**config.mk**
```make
export PLATFORM = asap7
export DESIGN_NAME = sb_frame_serializer
export DESIGN_NICKNAME = d
export VERILOG_FILES = /design/src/rtl/sb_frame_serializer.sv
export SDC_FILE = /design/constraint.sdc
export NUM_CORES = 1
export LEC_CHECK = 0
export ABC_AREA = 0
export BUFFER_PORTS_ARGS = -buffer_cell BUFx2_ASAP7_75t_R
export CAP_MARGIN = 30
export CORE_MARGIN = 1.5
export CORE_UTILIZATION = 26
export CORNER = TC
export CTS_BUF_LIST = BUFx2_ASAP7_75t_R
export DETAILED_ROUTE_END_ITERATION = 7
export SETUP_SLACK_MARGIN = 15.0
export SLEW_MARGIN = 20
export SYNTH_ARGS = -nofsm -noshare
export SYNTH_HDL_FRONTEND = slang
export SYNTH_SLANG_ARGS = --single-unit
```
**constraint.sdc**
```tcl
# times in ps, capacitances in fF
create_clock -name clk -period 220 [get_ports clk]
set_input_delay 11 -clock clk [delete_from_list [all_inputs] [get_ports clk]]
set_output_delay 11 -clock clk [all_outputs]
set_load 1 [all_outputs]
```
**src/rtl/sb_frame_serializer.sv**
```systemverilog
// sb_frame_serializer: framed sideband transmit serializer with a one-word hold register
module sb_frame_serializer #(
   parameter int DATA_W     = 8,
   parameter int START_BITS = 1,
   parameter int STOP_BITS  = 1,
   parameter bit LSB_FIRST  = 1'b1,
   parameter int CLK_DIV    = 1
) (
   input  logic              clk,
   input  logic              rst,
   input  logic [1:0]        link_state,
   input  logic [DATA_W-1:0] in_data,
   input  logic              in_valid,
   output logic              in_ready,
   output logic              ser_out,
   output logic              busy,
   output logic              frame_done
);
   localparam int FRAME_W = START_BITS + DATA_W + STOP_BITS;
   localparam int CNT_W   = $clog2(FRAME_W);
   localparam int DIV_W   = CLK_DIV > 1 ? $clog2(CLK_DIV) : 1;
   typedef enum logic [1:0] {OFF, IDLE, SHIFT} state_t;
   state_t             state;
   logic [DATA_W-1:0]  hold, data_ord;
   logic               hold_valid;
   logic [FRAME_W-1:0] shreg, frame;
   logic [CNT_W-1:0]   bit_cnt;
   logic [DIV_W-1:0]   div_cnt;
   logic               link_up, div_end, last_bit, frame_end, load;
   always_comb begin
      data_ord = '0;
      for (int i = 0; i < DATA_W; i++) data_ord[i] = LSB_FIRST ? hold[i] : hold[DATA_W-1-i];
   end
   // frame[0] is the first bit on the line
   assign frame     = {{STOP_BITS{1'b1}}, data_ord, {START_BITS{1'b0}}};
   assign link_up   = link_state == 2'd1 || link_state == 2'd2;
   assign div_end   = div_cnt == DIV_W'(CLK_DIV - 1);
   assign last_bit  = bit_cnt == CNT_W'(FRAME_W - 1);
   assign frame_end = state == SHIFT && div_end && last_bit;
   assign load      = link_state == 2'd2 && hold_valid && (state == IDLE || frame_end);
   assign in_ready  = state != OFF && !hold_valid;
   always_ff @(posedge clk) begin
      if (rst || !link_up) begin
         state      <= OFF;
         ser_out    <= 1'b0;
         busy       <= 1'b0;
         frame_done <= 1'b0;
         hold_valid <= 1'b0;
         shreg      <= '0;
         bit_cnt    <= '0;
         div_cnt    <= '0;
      end else begin
         frame_done <= frame_end;
         if (in_valid && in_ready) begin
            hold       <= in_data;
            hold_valid <= 1'b1;
         end
         if (load) begin
            state      <= SHIFT;
            busy       <= 1'b1;
            ser_out    <= frame[0];
            shreg      <= frame >> 1;
            bit_cnt    <= '0;
            div_cnt    <= '0;
            hold_valid <= 1'b0;
         end else if (state == SHIFT && !div_end) begin
            div_cnt <= div_cnt + DIV_W'(1);
         end else if (state == SHIFT && !last_bit) begin
            div_cnt <= '0;
            bit_cnt <= bit_cnt + CNT_W'(1);
            ser_out <= shreg[0];
            shreg   <= shreg >> 1;
         end else begin
            // OFF wake-up, idle line, or frame finished with nothing to reload
            state   <= IDLE;
            busy    <= 1'b0;
            ser_out <= 1'b1;
         end
      end
   end
endmodule
```
==> flow_metrics.env, run 1 <==
export IMPL_htree_levels=1
export IMPL_port_buffers=16
export IMPL_p_int_uw=211.7
export IMPL_worst_pin_slew_ps=53.66
export IMPL_arrival_ps=273
export IMPL_grt_max_degree=15
export IMPL_setup_violations=16
export IMPL_drt_wirelength_per_cell_um=1.396
export IMPL_synth_area_leader_cell="DFFHQNx1"
export IMPL_tns_ps=-106.6
export IMPL_p_seq_frac=0.595
export IMPL_hold_path_class="primary input to flop"
export IMPL_grt_pass1_wl_um=637
export IMPL_path_max_fanout=5
export IMPL_area_delta_synth_final_pct=37.74
export IMPL_peakVddDrop_mv=2.309
export IMPL_crit_type="flop to flop"
export IMPL_tritoncts="done"
export IMPL_dieArea_um2=134.4
export IMPL_fin_ws_ps=-13.31
export IMPL_p_sw_uw=75.97
export IMPL_yosysUniqueCellTypes=30
export IMPL_die_h_um=11.59
export IMPL_clkPwrFrac=0.202
export IMPL_p_sw_frac=0.2641
export IMPL_violations="setup timing"
export IMPL_async_flop_share=0
export IMPL_pin_count=17
export IMPL_drt_wl_total_um=374
export IMPL_ys_seq_area_frac=0.3948
export IMPL_slew_headroom=0.8323
export IMPL_firstDrtPassIters=3
export IMPL_yosys_warnings=1
export IMPL_clock_sinks=26
export IMPL_coreArea_um2=71.41
export IMPL_worst_setup_path_start_kind="flop"
export IMPL_numCtsBuffers=3
export IMPL_synthesis_area_um2=19.20
export IMPL_fin_cells=268
export IMPL_placed_area_um2=23.66
export IMPL_clock_skew_ps=5.045
export IMPL_num_vias=1469
export IMPL_grt_pass1_vias=1397
export IMPL_holdPathStages=4
export IMPL_nFillCells=332
export IMPL_route_detailed_drc=0
export IMPL_critPathSlowestCell="DFFHQNx1"
export IMPL_crit_chain="BUFx3 -> OR4x2 -> OA211x2 -> NOR2x1 -> AO32x2"
export IMPL_drtAntennaViolNets=0
export IMPL_root_buffer="BUFx2"
export IMPL_syn_area_per_cell_um2=0.1315
export IMPL_ff_latch_area_um2=7.582
export IMPL_yosys_area_top_type_share=0.3948
export IMPL_r2r_cells=5
export IMPL_vias_per_cell=5.481
export IMPL_antenna_cells=0
export IMPL_dpl_cell_count=239
export IMPL_power_density_nw_per_um2=10880
export IMPL_synth_most_common_cell="DFFHQNx1"
export IMPL_status="finished with violations"
export IMPL_hold_viol=0
export IMPL_cts_clk_slew_worst_paths_ps=45
export IMPL_ys_top_cells_by_count="DFFHQNx1, AND3x1, INVx1, OA21x2, NAND2x1"
export IMPL_synth_ff_type="DFFHQNx1"
export IMPL_multi_input_area_um2=10.35
export IMPL_layout_nets=220
export IMPL_cpPeakStageDelay_ps=65
export IMPL_drt_iter0_drc=12
export IMPL_min_period_over_period=1.061
export IMPL_fp_row_count=31
export IMPL_hold_worst_slack_ps=2.005
export IMPL_synth_area_leaders="DFFHQNx1, AND3x1, OA21x2, AOI221x1, INVx1"
export IMPL_rsz0062_at_grt="true"
export IMPL_drive_above_1_share=0.5631
export IMPL_grt_overflow=0
export IMPL_synthCells=146
export IMPL_timing_fmax_mhz=4286
export IMPL_ys_ff_latch=26
export IMPL_finalMaxSlewViolations=0
export IMPL_crit_family="simple AND/OR/NAND/NOR gates"
export IMPL_track_usage=0.03563
export IMPL_cp_required_ps=260
export IMPL_dp_hpwl_um=268.4
export IMPL_cap_viol_max_count=0
export IMPL_cp_num_buf_inv=1
export IMPL_power_uw=287.7
export IMPL_min_period_ps=233.3
export IMPL_cp_end_kind="flop"
export IMPL_final_area_um2=26.45
export IMPL_syn_nets=159
export IMPL_p_leak_nw=27.56
export IMPL_start_util=0.2689
export IMPL_cts_buffer_depth=2
export IMPL_clk_latency_ps=52
export IMPL_die_w_um=11.59
export IMPL_gp_congestion=0.5025
export IMPL_pwr_share_comb=0.203
export IMPL_cp_depth=5
power groups by stage:
| stage | registers [mW] | logic [mW] | clock network [mW] |
|---|---|---|---|
| floorplan | 0.177 | 0.0404 | 0 |
| detailed placement | 0.178 | 0.0509 | 0 |
| finish | 0.171 | 0.0584 | 0.0580 |
| global route | 0.173 | 0.0616 | 0.0624 |
| CTS | 0.171 | 0.0575 | 0.0593 |
| global placement | 0.178 | 0.0508 | 0 |
state kept, by name, summed over array words and instances, names as in the netlist:
name        count
shreg           9
data_ord        8
bit_cnt         4
busy            1
frame_done      1
hold_valid      1
ser_out         1
state           1
layer usage:
| metal | share of wire | GRT usage | up-vias | wire [um] |
|---|---|---|---|---|
| M1 | - | - | 630 | - |
| M2 | 0.42 | 0.08066 | 773 | 158 |
| M3 | 0.47 | 0.06766 | 58 | 177 |
| M4 | 0.080 | 0.01646 | 8 | 30 |
| M5 | 0.021 | 0.009096 | 0 | 8 |
| M6 | 0 | 0 | 0 | 0 |
| M7 | 0 | 0 | - | 0 |
logic make-up after synthesis:
kind of cell / synth area share
buffers and inverters: 0.09567
AOI/OAI and AO/OA: 0.2415
DFF: 0.3948
and+or+nand+nor: 0.2430
xor gates and xnor gates: 0.02506
layout make-up:
| cell class | instances | area share |
|---|---|---|
| Clock inverter | 1 | 0.002205 |
| Timing Repair Buffer | 62 | 0.2040 |
| Tap cell | 62 | 0.06836 |
| Sequential cell | 26 | 0.2867 |
| Clock buffer | 3 | 0.008269 |
| Multi-Input combinational cell | 93 | 0.3914 |
| Inverter | 21 | 0.03914 |
worst reg2reg max path: cells and delay by family, from the launching register on:
| family | cells | stage delay, ps |
|---|---|---|
| AO/OA/AOI/OAI | 2 | 64 |
| buffers and inverters | 1 | 25 |
| flip-flops | 1 | 65 |
| AND/OR/NAND/NOR | 2 | 68 |
per-stage QoR:
step | utilization | setup slack (ps)
2_1_floorplan | - | -11.88
3_3_place_gp | 0.3314 | -16.82
3_5_place_dp | 0.3314 | -18.99
4_1_cts | 0.3657 | -12.47
5_1_grt | 0.3704 | -20.31
6_report | 0.3704 | -13.31
path summary, 6_finish.rpt:
path,from,to,slack (ps)
max,bit_cnt[3]$_SDFFE_PP0P_,shreg[6]$_SDFFE_PP0P_,-13
min,in_data[2],data_ord[2]$_DFFE_PP_,2
max reg2reg,bit_cnt[3]$_SDFFE_PP0P_,shreg[6]$_SDFFE_PP0P_,-13
min reg2reg,data_ord[1]$_DFFE_PP_,data_ord[1]$_DFFE_PP_,63
cell usage in the layout (no fill, tap or decap):
cell type,instances
NAND2x2,4
OA21x2,11
INVx5,1
AOI21x1,6
AOI221x1,4
BUFx2,31
XNOR2x2,3
AND3x2,1
BUFx6f,6
OR4x2,1
AND3x1,18
AND2x2,3
NAND2x1,6
DFFHQNx1,26
INVx2,5
AO22x1,1
OR3x1,1
OAI21x1,1
NOR2x1,4
OR4x1,2
OA211x2,6
BUFx4f,1
OR2x2,1
NOR2x2,1
BUFx3,27
AND2x4,2
AO21x1,5
AO32x2,4
INVx1,16
AND3x4,1
OR3x2,1
AND4x2,5
AO21x2,1
repair_timing:
action                                  4_1_cts  5_1_grt
setup buffers                                 7        2
hold buffers                                 12        2
endpoints found under the setup margin       27       27
gates resized for setup                      11        3
hold endpoints to repair                      8        2
cloned                                        3        0
pin swaps                                    13        5
Note: power is estimated with default switching activity, not from simulation.
==> run 2, diff against run 1 <==
- PLACE_DENSITY: unset -> 0.48
==> flow_metrics.env, run 2 (synthesized netlist as in run 1, its figures left out) <==
export IMPL_largest_reg_flops=9
export IMPL_route_detailed_drc=0
export IMPL_cts_clk_slew_worst_paths_ps=47
export IMPL_num_vias=1449
export IMPL_dp_hpwl_um=292.7
export IMPL_dieArea_um2=134.4
export IMPL_cpPeakStageDelay_ps=71
export IMPL_worst_setup_path_start_kind="flop"
export IMPL_grt_pass1_wl_um=660
export IMPL_area_delta_synth_final_pct=37.28
export IMPL_coreArea_um2=71.41
export IMPL_fin_ws_ps=-14.43
export IMPL_grt_pass1_vias=1473
export IMPL_timing_rr_start="bit_cnt[0]$_SDFFE_PP0P_"
export IMPL_regMostFlops="shreg"
export IMPL_crit_family="flip-flops"
export IMPL_drtAntennaViolNets=0
export IMPL_numCtsBuffers=3
export IMPL_holdPathStages=4
export IMPL_vias_per_cell=5.489
export IMPL_fp_row_count=31
export IMPL_violations="setup timing"
export IMPL_cp_end_kind="flop"
export IMPL_track_usage=0.03695
export IMPL_crit_start="bit_cnt[0]$_SDFFE_PP0P_"
export IMPL_crit_chain="INVx2 -> AND4x2 -> AO21x1 -> BUFx6f -> AND3x1 -> OA21x2"
export IMPL_m4_wirelength_um=24
export IMPL_cp_num_buf_inv=2
export IMPL_grt_max_degree=15
export IMPL_clk_latency_ps=52
export IMPL_hold_path_class="primary input to flop"
export IMPL_placed_area_um2=23.55
export IMPL_firstDrtPassIters=2
export IMPL_setup_violations=17
export IMPL_drt_wirelength_per_cell_um=1.515
export IMPL_path_max_fanout=8
export IMPL_timing_fmax_mhz=4266
export IMPL_final_common_cell="BUFx2"
export IMPL_arrival_ps=275
export IMPL_root_buffer="BUFx2"
export IMPL_cap_viol_max_count=0
export IMPL_clock_skew_ps=5.560
export IMPL_wl_m2_um=151
export IMPL_final_area_um2=26.36
export IMPL_clock_sinks=26
export IMPL_min_period_over_period=1.066
export IMPL_r2r_cells=6
export IMPL_min_period_ps=234.4
export IMPL_port_buffers=16
export IMPL_die_h_um=11.59
export IMPL_peakVddDrop_mv=2.255
export IMPL_most_common_layout_cells="BUFx2, DFFHQNx1, BUFx3"
export IMPL_die_w_um=11.59
export IMPL_dr_wl_m3_um=208
export IMPL_critPathSlowestCell="DFFHQNx1"
export IMPL_crit_type="flop to flop"
export IMPL_drive_above_1_share=0.5495
export IMPL_slew_headroom=0.8333
export IMPL_cp_required_ps=261
export IMPL_status="finished with violations"
export IMPL_nFillCells=361
export IMPL_dp_slack_ps=-14.30
export IMPL_hold_end="data_ord[2]$_DFFE_PP_"
export IMPL_tritoncts="done"
export IMPL_htree_levels=1
export IMPL_pin_count=17
export IMPL_drt_iter0_drc=33
export IMPL_finalMaxSlewViolations=0
export IMPL_grt_overflow=0
export IMPL_cts_buffer_depth=2
export IMPL_p_leak_nw=27.70
export IMPL_rrSetupSlack_ps=-14
export IMPL_start_util=0.2689
export IMPL_min_from="in_data[2]"
export IMPL_hold_viol=0
export IMPL_power_density_nw_per_um2=11040
export IMPL_worst_pin_slew_ps=53.35
export IMPL_layout_nets=216
export IMPL_r2r_end="shreg[7]$_SDFFE_PP0P_"
export IMPL_gp_congestion=0.5250
export IMPL_drt_wl_total_um=400
export IMPL_antenna_cells=0
export IMPL_rsz0062_at_grt="true"
-- run 2: stage by stage --
| stage | hold slack, ps | instances | setup TNS, ps | power (mW) | util |
|---|---|---|---|---|---|
| 3_5_place_dp | 38.58 | 235 | -121.5 | 0.2297 | 0.3297 |
| 5_1_grt | 3.569 | 264 | -250.4 | 0.3010 | 0.3691 |
| 6_report | 3.793 | 264 | -144.2 | 0.2910 | 0.3691 |
| 2_1_floorplan | 21.84 | 146 | -61.17 | 0.2176 | - |
| 4_1_cts | 1.696 | 262 | -102.5 | 0.2936 | 0.3659 |
| 3_3_place_gp | 38.38 | 235 | -104.1 | 0.2290 | 0.3297 |
-- run 2: worst reg2reg max path, stage by stage (launching register included) --
cell	delay, ps
DFFHQNx1	71
INVx2	14
AND4x2	41
AO21x1	27
BUFx6f	23
AND3x1	25
OA21x2	22
-- run 2: report_power, final --
group | internal [mW] | switching (mW)
registers | 0.163 | 0.00942
clock network | 0.0155 | 0.0433
logic | 0.0348 | 0.0254
total | 0.213 | 0.0782
-- run 2: layer usage --
metal  vias to the layer above  share of wire  GRT usage
M3                          63           0.52    0.08192
M2                         753           0.38    0.07180
M5                           0          0.038    0.01183
M1                         619              -          -
M7                           -              0          0
M4                          14          0.060    0.01264
M6                           0              0          0
-- run 2: how the worst max path moves through the flow --
stage | endpoint | slack [ps] | depth (start not counted)
floorplan | shreg[4]$_SDFFE_PP0P_ | -12 | 6
global placement | shreg[3]$_SDFFE_PP0P_ | -14 | 5
detailed placement | shreg[7]$_SDFFE_PP0P_ | -14 | 6
CTS | shreg[7]$_SDFFE_PP0P_ | -16 | 6
global route | shreg[0]$_SDFFE_PP0P_ | -18 | 7
finish | shreg[7]$_SDFFE_PP0P_ | -14 | 6
-- run 2: final cells by class --
class | count | area, um^2 | area share
Multi-Input combinational cell | 92 | 10.24 | 0.3883
Clock inverter | 1 | 0.05832 | 0.002212
Tap cell | 62 | 1.808 | 0.06858
Clock buffer | 3 | 0.2187 | 0.008296
Timing Repair Buffer | 59 | 5.438 | 0.2063
Inverter | 21 | 1.021 | 0.03872
Sequential cell | 26 | 7.582 | 0.2876
-- run 2: what timing repair did --
action | CTS | global route
hold buffers | 14 | 0
pin swaps | 18 | 6
setup endpoints to repair | 26 | 26
cloned | 1 | 0
hold endpoints to repair | 8 | 0
gates resized for setup | 9 | 1
setup buffers | 8 | 2
==> run 3, diff against run 2 <==
- ABC_AREA: 0 -> unset
- MAX_ROUTING_LAYER: unset -> M5
- SKIP_LAST_GASP: unset -> 1
==> flow_metrics.env, run 3 (synthesized netlist as in run 1, its figures left out) <==
export IMPL_drt_wirelength_per_cell_um=1.547
export IMPL_route_detailed_drc=0
export IMPL_dp_slack_ps=-14.59
export IMPL_cts_buffer_depth=2
export IMPL_fin_ws_ps=-9.556
export IMPL_min_period_over_period=1.043
export IMPL_most_common_layout_cells="BUFx2, DFFHQNx1, BUFx3"
export IMPL_timing_fmax_mhz=4356
export IMPL_violations="setup timing"
export IMPL_largest_reg_flops=9
export IMPL_vias_per_cell=5.640
export IMPL_cp_end_kind="flop"
export IMPL_port_buffers=16
export IMPL_placed_area_um2=23.55
export IMPL_p_leak_nw=26.64
export IMPL_drtAntennaViolNets=0
export IMPL_pin_count=17
export IMPL_numCtsBuffers=3
export IMPL_tritoncts="done"
export IMPL_root_buffer="BUFx2"
export IMPL_dieArea_um2=134.4
export IMPL_grt_pass1_vias=1455
export IMPL_slew_headroom=0.8320
export IMPL_critPathSlowestCell="DFFHQNx1"
export IMPL_dp_hpwl_um=296.9
export IMPL_power_density_nw_per_um2=11090
export IMPL_grt_pass1_wl_um=655
export IMPL_final_common_cell="BUFx2"
export IMPL_antenna_cells=0
export IMPL_arrival_ps=270
export IMPL_clock_sinks=26
export IMPL_rrSetupSlack_ps=-10
export IMPL_worst_setup_path_start_kind="flop"
export IMPL_final_area_um2=25.75
export IMPL_worst_pin_slew_ps=53.74
export IMPL_num_vias=1455
export IMPL_fp_row_count=31
export IMPL_drt_wl_total_um=399
export IMPL_htree_levels=1
export IMPL_die_h_um=11.59
export IMPL_layout_nets=211
export IMPL_regMostFlops="shreg"
export IMPL_area_delta_synth_final_pct=34.09
export IMPL_crit_type="flop to flop"
export IMPL_die_w_um=11.59
export IMPL_gp_congestion=0.5427
export IMPL_clk_latency_ps=51
export IMPL_grt_max_degree=14
export IMPL_coreArea_um2=71.41
export IMPL_setup_violations=9
export IMPL_drt_iter0_drc=22
export IMPL_cts_clk_slew_worst_paths_ps=44
export IMPL_status="finished with violations"
export IMPL_path_max_fanout=9
export IMPL_track_usage=0.04781
export IMPL_drive_above_1_share=0.5459
export IMPL_cap_viol_max_count=0
export IMPL_start_util=0.2689
export IMPL_min_period_ps=229.6
export IMPL_clock_skew_ps=5.202
export IMPL_peakVddDrop_mv=2.177
export IMPL_firstDrtPassIters=2
export IMPL_finalMaxSlewViolations=0
export IMPL_cpPeakStageDelay_ps=67
export IMPL_rsz0062_at_grt="true"
export IMPL_hold_path_class="primary input to flop"
export IMPL_nFillCells=355
export IMPL_grt_overflow=0
export IMPL_hold_viol=0
export IMPL_crit_chain="INVx1 -> OR4x1 -> BUFx6f -> OA211x2 -> NOR2x1 -> AO32x2"
export IMPL_cp_required_ps=260
## run 3: cell count changes in the layout (fill, tap and decap cells not counted)
cell    previous run  this run
BUFx6f            12         9
AO21x1             6         5
AO22x2             0         1
BUFx2             32        30
AO22x1             1         0
AO21x2             0         1
INVx2              4         3
## run 3: critical path: cells and delay by family, from the launching register on
family	cells	cell delay, ps
AO/OA/AOI/OAI	2	60
buffers and inverters	2	36
flip-flops	1	67
AND/OR/NAND/NOR	2	53
## run 3: cell type report
cell class,count,area (um^2),area share
inverter,21,1.021,0.03964
tap,62,1.808,0.07022
multi-input combinational,92,10.26,0.3986
timing repair buffer,54,4.855,0.1886
sequential,26,7.582,0.2945
clock buffer,3,0.2187,0.008494
## run 3: final timing paths
| path | from | endpoint | depth (start not counted) |
|---|---|---|---|
| hold / removal | in_data[1] | data_ord[1]$_DFFE_PP_ | 4 |
| hold reg to reg | data_ord[2]$_DFFE_PP_ | data_ord[2]$_DFFE_PP_ | 2 |
| setup / recovery | bit_cnt[2]$_SDFFE_PP0P_ | shreg[4]$_SDFFE_PP0P_ | 6 |
| setup reg to reg | bit_cnt[2]$_SDFFE_PP0P_ | shreg[4]$_SDFFE_PP0P_ | 6 |
## run 3: per-layer routing
| metal | global-route usage | vias up | wire length, um |
|---|---|---|---|
| M6 | - | 0 | 0 |
| M1 | - | 608 | - |
| M7 | - | - | 0 |
| M5 | 0.008490 | 0 | 12 |
| M4 | 0.01352 | 14 | 21 |
| M2 | 0.07261 | 768 | 158 |
| M3 | 0.08215 | 65 | 206 |
## run 3: per-stage QoR
step / util / std cells / hold WS, ps / power (mW) / TNS, ps
global placement: 0.3297 / 235 / 38.39 / 0.2290 / -104.6
detailed placement: 0.3297 / 235 / 38.54 / 0.2297 / -123.8
finish: 0.3606 / 258 / 1.875 / 0.2856 / -59.81
global route: 0.3606 / 258 / 0.6629 / 0.2944 / -129.8
floorplan: - / 146 / 21.84 / 0.2176 / -61.17
CTS: 0.3591 / 257 / 0.6766 / 0.2873 / -58.86
## run 3: repair_timing
action,in CTS,in global routing
gates resized for setup,10,1
hold endpoints to repair,8,0
pin swaps,13,7
hold buffers,12,0
setup endpoints to repair,26,25
setup buffers,5,1
gates cloned,2,0
## run 3: where the power goes
part           internal, mW  switching (mW)  leakage [nW]
clock network        0.0144          0.0414         0.205
registers             0.163         0.00958          5.77
logic                0.0327          0.0250          20.7
total                 0.210          0.0760          26.6
